## src/rtl/alu_op_sequencer.sv

```systemverilog
// Issue-side controller for the register-file / ALU / writeback-mux datapath.
// Accepts one instruction per handshake and sequences RF reads, ALU and writeback.
module alu_op_sequencer #(
    parameter int NUM_REGS = 8
) (
    input  logic        clk,
    input  logic        rst_n,
    input  logic        instr_valid,
    output logic        instr_ready,
    input  logic        instr_is_load,
    input  logic [3:0]  instr_op,
    input  logic [4:0]  instr_rs1,
    input  logic [4:0]  instr_rs2,
    input  logic [4:0]  instr_rd,
    input  logic [3:0]  instr_shamt,
    input  logic        instr_sign,
    input  logic [31:0] instr_imm,
    input  logic [31:0] alu_result,
    output logic [4:0]  rr1,
    output logic [4:0]  rr2,
    output logic [4:0]  wr,
    output logic        we,
    output logic [3:0]  op,
    output logic [3:0]  shamount,
    output logic        sign,
    output logic        mux_ctrl,
    output logic [31:0] write_data,
    output logic        done,
    output logic [31:0] done_result,
    output logic        err
);

    localparam logic [2:0] S_IDLE = 3'd0;
    localparam logic [2:0] S_READ = 3'd1;
    localparam logic [2:0] S_EXEC = 3'd2;
    localparam logic [2:0] S_LOAD = 3'd3;
    localparam logic [2:0] S_REJ  = 3'd4;

    localparam logic [5:0] NREG = 6'(NUM_REGS);

    logic [2:0]  state_q, state_d;
    logic [4:0]  rr1_q, rr1_d;
    logic [4:0]  rr2_q, rr2_d;
    logic [4:0]  wr_q, wr_d;
    logic        we_q, we_d;
    logic [3:0]  op_q, op_d;
    logic [3:0]  shamount_q, shamount_d;
    logic        sign_q, sign_d;
    logic        mux_ctrl_q, mux_ctrl_d;
    logic [31:0] write_data_q, write_data_d;
    logic        done_q, done_d;
    logic [31:0] done_result_q, done_result_d;
    logic        err_q, err_d;

    logic accept;
    logic bad_rd;
    logic bad_rs;
    logic bad_idx;

    assign instr_ready = (state_q == S_IDLE);
    assign accept      = instr_valid & instr_ready;

    // Out-of-range index detection; sources only matter for ALU instructions.
    always_comb begin
        bad_rd  = ({1'b0, instr_rd} >= NREG);
        bad_rs  = ({1'b0, instr_rs1} >= NREG) | ({1'b0, instr_rs2} >= NREG);
        bad_idx = bad_rd | (~instr_is_load & bad_rs);
    end

    // Next-state and registered-output computation for the issue sequence.
    always_comb begin
        state_d       = state_q;
        rr1_d         = rr1_q;
        rr2_d         = rr2_q;
        wr_d          = wr_q;
        we_d          = we_q;
        op_d          = op_q;
        shamount_d    = shamount_q;
        sign_d        = sign_q;
        mux_ctrl_d    = mux_ctrl_q;
        write_data_d  = write_data_q;
        done_d        = 1'b0;
        done_result_d = done_result_q;
        err_d         = 1'b0;

        unique case (state_q)
            S_IDLE: begin
                if (accept) begin
                    if (bad_idx) begin
                        state_d = S_REJ;
                        we_d    = 1'b0;
                    end else if (instr_is_load) begin
                        state_d      = S_LOAD;
                        wr_d         = instr_rd;
                        write_data_d = instr_imm;
                        mux_ctrl_d   = 1'b0;
                        we_d         = 1'b1;
                    end else begin
                        state_d    = S_READ;
                        rr1_d      = instr_rs1;
                        rr2_d      = instr_rs2;
                        op_d       = instr_op;
                        shamount_d = instr_shamt;
                        sign_d     = instr_sign;
                        wr_d       = instr_rd;
                        we_d       = 1'b0;
                    end
                end
            end
            S_READ: begin
                state_d    = S_EXEC;
                mux_ctrl_d = 1'b1;
                we_d       = 1'b1;
            end
            S_EXEC: begin
                state_d       = S_IDLE;
                we_d          = 1'b0;
                done_d        = 1'b1;
                done_result_d = alu_result;
            end
            S_LOAD: begin
                state_d       = S_IDLE;
                we_d          = 1'b0;
                done_d        = 1'b1;
                done_result_d = write_data_q;
            end
            S_REJ: begin
                state_d = S_IDLE;
                we_d    = 1'b0;
                done_d  = 1'b1;
                err_d   = 1'b1;
            end
            default: begin
                state_d = S_IDLE;
                we_d    = 1'b0;
            end
        endcase
    end

    // State and output registers with synchronous active-low reset.
    always_ff @(posedge clk) begin
        if (!rst_n) begin
            state_q       <= S_IDLE;
            rr1_q         <= '0;
            rr2_q         <= '0;
            wr_q          <= '0;
            we_q          <= 1'b0;
            op_q          <= '0;
            shamount_q    <= '0;
            sign_q        <= 1'b0;
            mux_ctrl_q    <= 1'b0;
            write_data_q  <= '0;
            done_q        <= 1'b0;
            done_result_q <= '0;
            err_q         <= 1'b0;
        end else begin
            state_q       <= state_d;
            rr1_q         <= rr1_d;
            rr2_q         <= rr2_d;
            wr_q          <= wr_d;
            we_q          <= we_d;
            op_q          <= op_d;
            shamount_q    <= shamount_d;
            sign_q        <= sign_d;
            mux_ctrl_q    <= mux_ctrl_d;
            write_data_q  <= write_data_d;
            done_q        <= done_d;
            done_result_q <= done_result_d;
            err_q         <= err_d;
        end
    end

    assign rr1         = rr1_q;
    assign rr2         = rr2_q;
    assign wr          = wr_q;
    assign we          = we_q;
    assign op          = op_q;
    assign shamount    = shamount_q;
    assign sign        = sign_q;
    assign mux_ctrl    = mux_ctrl_q;
    assign write_data  = write_data_q;
    assign done        = done_q;
    assign done_result = done_result_q;
    assign err         = err_q;

endmodule

```

## config.mk

```make
export PLATFORM = asap7
export DESIGN_NAME = alu_op_sequencer
export DESIGN_NICKNAME = d
export VERILOG_FILES = /design/src/rtl/alu_op_sequencer.sv
export SDC_FILE = /design/constraint.sdc
export NUM_CORES = 1
export LEC_CHECK = 0
export BUFFER_PORTS_ARGS = -buffer_cell BUFx2_ASAP7_75t_R
export CAP_MARGIN = 20
export CELL_PAD_IN_SITES_DETAIL_PLACEMENT = 0
export CELL_PAD_IN_SITES_GLOBAL_PLACEMENT = 1
export CORE_MARGIN = 0.5
export CORE_UTILIZATION = 37
export CORNER = TC
export CTS_CLUSTER_SIZE = 10
export DETAILED_ROUTE_END_ITERATION = 16
export GPL_TIMING_DRIVEN = 0
export PLACE_DENSITY = 0.83
export SETUP_SLACK_MARGIN = 15.0
export SLEW_MARGIN = 5
export SYNTH_ARGS = -nofsm -noshare
export SYNTH_HDL_FRONTEND = slang
export SYNTH_SLANG_ARGS = --single-unit
```

## constraint.sdc

```tcl
# times in ps, capacitances in fF
create_clock -name clk -period 270 [get_ports clk]
set_input_delay 54 -clock clk [delete_from_list [all_inputs] [get_ports clk]]
set_output_delay 54 -clock clk [all_outputs]
set_load 0.5 [all_outputs]
```

Word-level counts from Yosys, hierarchy flattened. Index checks and enable logic that the tools add are counted.

Register bits: 95.

Mux-type cells: 15. Bitwise logic cells: 6. Equality and inequality tests: 7. Order comparisons: 3. Reduce and logical (&&, ||, !) cells: 8.

Operator list (number): case mux 32 bit (2 select lines) (1); greater-or-equal comparator 5 x 4 -> 1 bit, second input constant (3); AND reduction 4 bit (3); 2-to-1 mux 1 bit (8); equality test 3 x 2 -> 1 bit, second input constant (2); 2-to-1 mux 3 bit (2); case mux 3 bit (2 select lines) (1); inequality test 2 x 1 -> 1 bit, second input constant (2); case mux 1 bit (2 select lines) (2); nonzero test 2 bit (2); equality test 3 x 1 -> 1 bit, second input constant (1); equality test 3 bit, second input constant (1); logical NOT 3 bit (1); AND reduction 3 bit (1); OR reduction 3 bit (1); bitwise AND 1 bit (2); 2-to-1 mux 2 bit (1); inequality test 2 bit, second input constant (1); inverter 1 bit (2); OR 1 bit (2).

Logic depth before layout (Yosys ltp). Gate-level depths: netlist of the first run.

Depth after elaboration: 7. Depth in mapped cells: 7.

Least setup slack after synthesis of the first run. OpenSTA, ideal clock, no wires.

Path type: input to register. From: input instr_rs1[3]. To: register rr1_q[2], in the netlist rr1[2]. Stages: 6. Arrival: 228.9 ps. Path slack: 21.0 ps. Path through: OR4x1 -> OR5x1 -> BUFx6f -> BUFx6f -> NAND2x1 -> OA211x2.

Cells in the longest elaborated chain, start to end: 6.

RTL lines: start, declared (line 12) `input logic [4:0] instr_rs1,`; greater-or-equal comparator 5 x 4 -> 1 bit (line 66) `bad_rs = ({1'b0, instr_rs1} >= NREG) | ({1'b0, instr_rs2} >= NREG);`; OR 1 bit (line 66); bitwise AND 1 bit (line 67) `bad_idx = bad_rd | (~instr_is_load & bad_rs);`; OR 1 bit (line 67); inverter 1 bit (no source line); AND reduction 4 bit (no source line); end signal, assigned (line 158) `rr1_q <= rr1_d;`; end, declared (line 42) `logic [4:0] rr1_q, rr1_d;`.

Every way passes these cells. A chain may end at the register's enable or synchronous reset.

Worst setup path after layout of the first run.
From: register state_q[0]. To: output instr_ready.

Cells in the longest elaborated chain, start to end: 1.

RTL lines: start, declared (line 41) `logic [2:0] state_q, state_d;`; start signal, assigned (line 157) `state_q <= state_d;`; logical NOT 3 bit (line 60) `assign instr_ready = (state_q == S_IDLE);`; end, declared (line 9) `output logic instr_ready,`.

Every way passes these cells.

==> results of run 1 <==
-- layout by cell type (no fill, tap or decap), types with 2 or more instances in the layout --
master and count:
BUFx24 4, BUFx3 22, BUFx6f 8, DFFHQNx1 94, INVx1 95, NOR2x1 2
NAND2x2 9, BUFx4 9, OA211x2 82, AND3x1 11, AND2x2 33, OR4x1 2
NAND2x1 42, BUFx12f 8, BUFx2 205, AO21x1 69
-- metal layers --
layer | up-vias | routed length (um) | track usage [%]
M1 | 2015 | - | -
M2 | 2530 | 600 | 21.9
M3 | 343 | 669 | 17.8
M4 | 109 | 141 | 3.50
M5 | 2 | 77 | 4.15
M6 | 2 | 0 | 0
M7 | - | 0 | 0
-- worst min path at each step --
stage,from,endpoint,slack [ps],cells past startpoint
3_5_place_dp,rr2[4],rr2[4],59,2
6_report,rst_n,err,12,2
5_1_grt,rst_n,err,8,2
4_1_cts,rst_n,err,9,2
3_3_place_gp,rr2[4],rr2[4],59,2
2_1_floorplan,rr1[3],rr1[3],58,2
-- final cells by class --
class / instances / area [um^2]
Clock buffer: 14 / 2.78
Tap cell: 94 / 2.74
Clock inverter: 1 / 0.0729
Buffer: 37 / 4.20
Inverter: 96 / 4.21
Fill cell: 888 / 78.1
Sequential cell: 94 / 27.4
Multi-Input combinational cell: 257 / 25.6
Timing Repair Buffer: 206 / 15.9
-- registers in the layout, summed over array words and instances, names as in the netlist --
| name | count |
|---|---|
| done | 1 |
| op | 4 |
| done_result | 32 |
| err | 1 |
| sign | 1 |
| state_q | 3 |
| rr2 | 5 |
| wr | 5 |
| mux_ctrl | 1 |
| shamount | 4 |
| rr1 | 5 |
| write_data | 32 |
-- stage by stage --
stage / util (%) / power (uW) / setup TNS, ps / cells
finish: 51.5 / 906 / 0 / 799
global route: 51.5 / 927 / 0 / 799
CTS: 49.9 / 902 / 0 / 785
detailed placement: 47.3 / 554 / -78.1 / 763
global placement: 47.3 / 553 / -77.4 / 763
floorplan: - / 511 / 0 / 485
-- critical path: cells and delay by family (launching register included) --
family / cells / cell delay [ps]
flip-flops: 1 / 58
AND/OR/NAND/NOR: 1 / 24
buffers and inverters: 3 / 55
-- power by group through the flow --
stage	registers (uW)	logic [uW]	clock network (uW)
6_report	430	116	360
5_1_grt	430	122	374
4_1_cts	430	111	361
3_5_place_dp	448	106	0
3_3_place_gp	448	105	0
2_1_floorplan	447	63.5	0
-- kinds of logic after synthesis --
kind of cell	share of synthesized area, %
simple gates	15.2
compound gates	26.6
buf+inv	12.6
flops	45.6
-- repair_timing --
| item | in CTS | in global routing |
|---|---|---|
| setup buffers | 7 | 11 |
| pin swaps | 0 | 13 |
| gates resized for setup | 18 | 28 |
| hold buffers | 0 | 0 |
| cloned | 0 | 4 |
| setup endpoints to repair | 41 | 45 |
==> flow_summary.json, run 1 <==
{
  "final_nets": 793,
  "maxSlewHeadroom_pct": 85.9,
  "finalWeightedCongestion": 0.588,
  "crit_fanout": 3,
  "cts_max_path_buffers": 2,
  "p_seq_share_pct": 47.5,
  "fin_skew_ps": 4.07,
  "maxSlewViolCount": 0,
  "grt_pass1_wl_mm": 2.34,
  "cp-endpoint": "instr_ready",
  "p_clk_share_pct": 39.7,
  "reg2reg_setup_slack_ps": 18,
  "synth_fp_nets": 577,
  "arrival_ps": 205,
  "run_status": "finished clean",
  "synth_top_cell_by_area": "DFFHQNx1",
  "clk_latency_ps": 65,
  "dp_hpwl_mm": 1.12,
  "cts.sink_count": 94,
  "fin_crit_sh_pct": 95.8,
  "cts_root_buf": "BUFx4",
  "cts_tree": "built",
  "layout-drive-gt1-share_pct": 54.6,
  "ios": 185,
  "pre_cts_ws_ps": -8.40,
  "fin_crit_ps": 259,
  "start_util_pct": 37.3,
  "crit_chain": "BUFx6f > BUFx12f > AND3x1 > BUFx3",
  "portBuffers": 184,
  "grt-ovfl-total": 0,
  "hold_viol": 0,
  "synthTopCellsByArea": "DFFHQNx1 (46%), OA211x2 (16%), AO21x1 (10%), NAND2x1 (7.4%), INVx1 (7.0%)",
  "core_um2": 161,
  "r2r-start": "state_q[1]",
  "timing.max_cap.violations": 0,
  "drc": 0,
  "hold_ws_ps": 12.2,
  "ys.flop_type": "DFFHQNx1",
  "setup_viol": 0,
  "power.internal_uw": 709,
  "critPathCaptureType": "primary output",
  "routed-via-count": 5001,
  "rsz0062_at_grt": "yes",
  "hold_class": "in2reg",
  "htree_levels": 3,
  "ys_ff_latch": 94,
  "crit_path_max_incr_delay_ps": 58,
  "critPathSlowestCell": "DFFHQNx1",
  "fmaxAchievable_mhz": 3870,
  "powerDensity_nw_per_um2": 10900,
  "comb_power_share_pct": 12.8,
  "synth_top_area_share_pct": 45.6,
  "die-area_um2": 189,
  "grt_pass1_vias": 5009,
  "firstDrtPassIters": 4,
  "antenna_cells": 0,
  "synth_warnings": 1,
  "synth_commonest_cells": "INVx1 (96), DFFHQNx1 (94), OA211x2 (82), AO21x1 (69), NAND2x1 (51)",
  "synthCells": 485,
  "grt_max_degree": 16,
  "globalRouteTotalUtil_pct": 9.64,
  "critPathLaunchType": "register",
  "cts-buffers-inserted": 9,
  "p_sw_share_pct": 21.7,
  "die_w_um": 13.7,
  "crit_type": "reg2out",
  "worstPathRequired_ps": 216,
  "startpoint": "state_q[0]",
  "vias_per_cell": 6.26,
  "finalWirelength_mm": 1.49,
  "yosysSeqAreaShare_pct": 45.6,
  "worstMarginPinSlew_ps": 45.0,
  "r2r_end": "write_data[22]",
  "final_antenna_net_count": 0,
  "post_drt_wl_per_cell_um": 1.86,
  "synth_most_common_cell": "INVx1",
  "drt_iter0_markers": 101,
  "power_switching_uw": 196,
  "area_growth_pct": 38.1,
  "synth_cell_types": 21,
  "post_dp_cell_area_um2": 76.2,
  "stdcell_area_um2": 83.0,
  "die_y_um": 13.7,
  "p_leak_uw": 0.0906,
  "clkSlewWorstSetupHoldPaths_ps": 29,
  "worst_slack_ps": 11.4,
  "vdd_drop_max_v": 0.00416,
  "rows": 47,
  "synth_async_sr_flop_share_pct": 0,
  "syn_area_um2": 60.1,
  "syn_area_per_cell_um2": 0.124,
  "reg2regPathDepth": 7
}
Power figures use the tool's default switching activity.
==> run 2: changes to the inputs <==
RECOVER_POWER = 25   (was unset)
==> run 2 against run 1 <==
- sequential power about the same
- worst hold slack got worse by 0.28 ps
- die area is the same
- critical endpoint unchanged
==> flow_summary.json, run 2 (synthesis results as in run 1) <==
{
  "powerDensity_nw_per_um2": 10900,
  "whs_path_depth": 2,
  "layout_common_cells": "BUFx2 (209), INVx1 (95), DFFHQNx1 (94)",
  "area_growth_pct": 37.9,
  "p_leak_uw": 0.0902,
  "worstPathRequired_ps": 216,
  "hold_viol": 0,
  "fin_skew_ps": 4.12,
  "arrival_ps": 204,
  "dp.cells": 763,
  "grt_max_degree": 16,
  "die-area_um2": 189,
  "grt-ovfl-total": 0,
  "critPathSlowestCell": "DFFHQNx1",
  "fmaxAchievable_mhz": 3870,
  "layout-drive-gt1-share_pct": 54.5,
  "routed-via-count": 5049,
  "firstDrtPassIters": 4,
  "reg2regPathDepth": 7,
  "reg2reg_setup_slack_ps": 12,
  "htree_levels": 3,
  "run_status": "finished clean",
  "drc": 0,
  "ios": 185,
  "cts-buffers-inserted": 9,
  "cp_top_family": "flip-flops",
  "setup_viol": 0,
  "final_common_cell": "BUFx2",
  "critPathLaunchType": "register",
  "start_util_pct": 37.3,
  "core_um2": 161,
  "cts_max_path_buffers": 2,
  "crit_fanout": 3,
  "worstMarginPinSlew_ps": 45.0,
  "hold_class": "in2reg",
  "fin_crit_ps": 258,
  "antenna_cells": 0,
  "maxSlewHeadroom_pct": 85.9,
  "maxSlewViolCount": 0,
  "post_drt_wl_per_cell_um": 1.87,
  "critPathCaptureType": "primary output",
  "final_antenna_net_count": 0,
  "tns_ps": 0,
  "crit_type": "reg2out",
  "clk_latency_ps": 65,
  "cts.sink_count": 94,
  "clkSlewWorstSetupHoldPaths_ps": 29,
  "whs_endpoint": "err",
  "vias_per_cell": 6.32,
  "finalWirelength_mm": 1.49,
  "dp_hpwl_mm": 1.12,
  "crit_path_max_incr_delay_ps": 58,
  "regArea_um2": 27.4,
  "r2r-start": "state_q[1]",
  "rows": 47,
  "hp-start": "rst_n",
  "cts_root_buf": "BUFx4",
  "grt_pass1_vias": 5009,
  "vdd_drop_max_v": 0.00416,
  "cp_num_cells": 4,
  "final_cells": 799,
  "rsz0062_at_grt": "yes",
  "fillers": 892,
  "fin_crit_sh_pct": 95.7,
  "path_buf_inv": 3,
  "drt_iter0_markers": 100,
  "final_nets": 793,
  "die_w_um": 13.7,
  "globalRouteTotalUtil_pct": 9.64,
  "portBuffers": 184,
  "timing.max_cap.violations": 0,
  "finalWeightedCongestion": 0.588,
  "multi_input_area_um2": 25.5,
  "crit_chain": "BUFx6f > BUFx12f > AND3x1 > BUFx3",
  "cts_tree": "built",
  "r2r_end": "write_data[22]",
  "grt_pass1_wl_mm": 2.34,
  "die_y_um": 13.7
}
## run 2: worst reg2reg max path: cells and delay by family, from the launching register on
kind / cells / stage delay [ps]
buf+inv: 3 / 89
compound gates: 1 / 27
flops: 1 / 58
simple gates: 3 / 71
## run 2: metrics by stage
| stage | total power (uW) | hold slack [ps] | cell area (um^2) | worst slack (ps) | util (%) |
|---|---|---|---|---|---|
| 6_report | 905 | 11.9 | 82.8 | 11.6 | 51.4 |
| 5_1_grt | 926 | 7.76 | 82.8 | 0.316 | 51.4 |
| 4_1_cts | 902 | 9.49 | 80.3 | 5.78 | 49.9 |
| 3_5_place_dp | 554 | 59.0 | 76.2 | -8.40 | 47.3 |
| 3_3_place_gp | 553 | 59.2 | 76.2 | -8.23 | 47.3 |
| 2_1_floorplan | 511 | 58.4 | 60.1 | 21.0 | - |
## run 2: power by group
group / switching, uW / internal [uW] / leakage [uW]
clock: 144 / 215 / 0.00415
sequential: 5.52 / 424 / 0.0207
combinational: 46.3 / 69.3 / 0.0654
## run 2: final cells by class
type	count	share of cell area, %
clock buffers	14	3.36
inverters	96	5.09
flip-flops and latches	94	33.1
plain buffers	37	5.07
clock inverters	1	0.0880
repair buffers	206	19.2
well taps	94	3.31
multi-input cells	257	30.8
## run 2: worst max path at each step
stage | start | end | slack (ps)
after floorplan | instr_rs1[3] | rr1[2] | 21
after global placement | instr_rs1[3] | rr1[2] | -8
after detailed placement | instr_rs1[3] | rr1[2] | -8
after CTS | state_q[2] | instr_ready | 6
after global routing | state_q[0] | instr_ready | 0.3
final | state_q[0] | instr_ready | 12
## run 2: layer usage
layer | track usage, % | vias to the layer above | routed length (um)
M7 | 0 | - | 0
M6 | 0 | 2 | 0
M5 | 4.15 | 2 | 76
M4 | 3.50 | 109 | 144
M3 | 17.8 | 344 | 673
M2 | 21.9 | 2577 | 596
M1 | - | 2015 | -
## run 2: timing repair
action,in CTS,in global routing
cloned,0,4
gates resized for setup,18,28
endpoints found under the hold margin,0,0
endpoints found under the setup margin,41,45
pin swaps,0,13
hold buffers,0,0
setup buffers,7,11
==> run 3: changes to the inputs <==
ABC_AREA = 1   (was unset)
CORE_UTILIZATION = 39   (was 37)
PLACE_DENSITY = 0.84   (was 0.83)
==> run 3 against run 2 <==
- count of clock-buffer cells in the layout increased by 1
- utilization shrank 0.12 points
- area after synthesis increased by 6.9%
- sequential share of layout area fell by 0.064 points
- fmax increased by 3.3%
- largest cell class is now multi-input combinational cells
==> flow_summary.json, run 3 <==
{
  "clk_latency_ps": 66,
  "final_antenna_net_count": 0,
  "portBuffers": 182,
  "synthTopCellsByArea": "DFFHQNx1 (43%), AOI21x1 (9.1%), AOI211x1 (8.7%), INVx1 (6.9%), OA211x2 (5.8%)",
  "vdd_drop_max_v": 0.00353,
  "timing.max_cap.violations": 0,
  "fmaxAchievable_mhz": 4000,
  "path_buf_inv": 3,
  "run_status": "finished clean",
  "hold_class": "in2reg",
  "post_drt_wl_per_cell_um": 1.85,
  "setup_viol": 0,
  "die_y_um": 13.8,
  "cts_root_buf": "BUFx4",
  "rsz0062_at_grt": "yes",
  "die_w_um": 13.8,
  "worstMarginPinSlew_ps": 80.6,
  "grt_max_degree": 16,
  "grt-ovfl-total": 0,
  "fin_util_pct": 51.3,
  "synthCells": 474,
  "globalRouteTotalUtil_pct": 9.39,
  "syn_area_per_cell_um2": 0.135,
  "maxSlewHeadroom_pct": 74.8,
  "tns_ps": 0,
  "synth_warnings": 1,
  "ys_ff_latch": 94,
  "synth_most_common_cell": "INVx1",
  "cts-buffers-inserted": 9,
  "clkSlewWorstSetupHoldPaths_ps": 29,
  "synth_async_sr_flop_share_pct": 0,
  "grt_pass1_wl_mm": 2.30,
  "cts_max_path_buffers": 2,
  "dp_hpwl_mm": 1.14,
  "core_um2": 162,
  "maxSlewViolCount": 0,
  "antenna_cells": 0,
  "p_leak_uw": 0.0784,
  "cp_top_family": "buffers and inverters",
  "powerDensity_nw_per_um2": 10400,
  "critPathSlowestCell": "DFFHQNx1",
  "start_util_pct": 39.7,
  "critPathCaptureType": "primary output",
  "vias_per_cell": 6.22,
  "layout_common_cells": "BUFx2 (207), INVx1 (102), DFFHQNx1 (94)",
  "cts_tree": "built",
  "finalWirelength_mm": 1.43,
  "ys.flop_type": "DFFHQNx1",
  "finalWeightedCongestion": 0.571,
  "crit_path_max_incr_delay_ps": 51,
  "area_growth_pct": 29.2,
  "htree_levels": 3,
  "synth_top_area_share_pct": 42.7,
  "drc": 0,
  "synth_commonest_cells": "INVx1 (102), DFFHQNx1 (94), AOI21x1 (50), NAND2x1 (38)",
  "layout-drive-gt1-share_pct": 45.7,
  "power_uw": 862,
  "drt_iter0_markers": 78,
  "r2r-start": "state_q[0]",
  "routed-via-count": 4793,
  "startpoint": "state_q[0]",
  "ios": 185,
  "fin_skew_ps": 4.47,
  "synth_top_cell_by_area": "DFFHQNx1",
  "crit_chain": "BUFx2 > INVx2 > NOR2x2 > BUFx3",
  "final_common_cell": "BUFx2",
  "crit_fanout": 5,
  "synth_fp_nets": 566,
  "final_nets": 763,
  "grt_pass1_vias": 4942,
  "firstDrtPassIters": 3,
  "hp-start": "instr_imm[17]",
  "arrival_ps": 196,
  "rows": 47,
  "syn_area_um2": 64.2,
  "worstPathRequired_ps": 216,
  "synth_cell_types": 27,
  "critPathLaunchType": "register",
  "hold_viol": 0,
  "crit_type": "reg2out",
  "cts.sink_count": 94,
  "fin_crit_sh_pct": 92.6,
  "yosysSeqAreaShare_pct": 42.7,
  "fin_crit_ps": 250,
  "die-area_um2": 191,
  "reg2reg_setup_slack_ps": 24
}
[run 3: changes by cell type after synthesis, moves of 6 or more]
cell,delta
NAND2x1,-13
AOI211x1,+32
OA211x2,-50
INVx1,+6
OA21x2,+31
NAND3x1,+16
OAI21x1,+16
BUFx2,-8
AND3x1,-7
AND2x2,-32
AOI21x1,+49
AO21x1,-67
[run 3: worst paths after layout]
| path | depth (start not counted) | to |
|---|---|---|
| max | 4 | instr_ready |
| max reg2reg | 7 | write_data[12] |
| min reg2reg | 1 | wr[2] |
| min | 2 | write_data[17] |
[run 3: repair_timing]
item | in CTS | in global routing
endpoints found under the hold margin | 2 | 1
hold buffers | 2 | 1
endpoints found under the setup margin | 1 | 1
setup buffers | 1 | 0
pin swaps | 0 | 2
gates resized for setup | 0 | 1
[run 3: kinds of logic after synthesis]
group	count (synthesis)	synth area share (%)
buffers and inverters	139	12.2
and+or+nand+nor	74	12.5
DFF	94	42.7
AOI/OAI and AO/OA	167	32.6
[run 3: metrics by stage]
step / setup slack [ps] / hold WS, ps / cells / instance area [um^2]
after floorplan: 41.9 / 50.7 / 474 / 64.2
after global placement: 11.6 / 52.6 / 750 / 80.2
after detailed placement: 8.04 / 52.7 / 750 / 80.2
after CTS: 18.7 / 1.58 / 769 / 83.0
after global routing: 10.1 / 1.33 / 770 / 83.0
final: 19.9 / 6.35 / 770 / 83.0
[run 3: worst reg2reg max path, stage delays in order (launching register included)]
cell      delay (ps)
DFFHQNx1          51
BUFx2             29
INVx2             13
NOR2x2            16
AND2x4            26
NAND2x2           32
BUFx3             41
OA21x2            28
[run 3: metal layers]
metal / up-vias / wire length (um) / track usage [%] / share of wire, %
M7: - / 0 / 0 / 0
M6: 0 / 0 / 0 / 0
M5: 4 / 94 / 4.58 / 6.6
M4: 133 / 117 / 3.10 / 8.2
M3: 288 / 664 / 17.6 / 46
M2: 2427 / 552 / 20.9 / 39
M1: 1941 / - / - / -
[run 3: cell type report]
| type | instances | area (um^2) |
|---|---|---|
| plain buffers | 35 | 3.21 |
| fillers | 868 | 78.7 |
| clock buffers | 15 | 2.43 |
| well taps | 94 | 2.74 |
| clock inverters | 1 | 0.102 |
| flip-flops and latches | 94 | 27.4 |
| multi-input cells | 241 | 29.0 |
| repair buffers | 186 | 13.6 |
| inverters | 104 | 4.58 |
[run 3: power by group]
part / switching, uW / internal (uW)
clock network: 142 / 180
registers: 8.85 / 426
logic: 53.4 / 51.2
total: 204 / 657
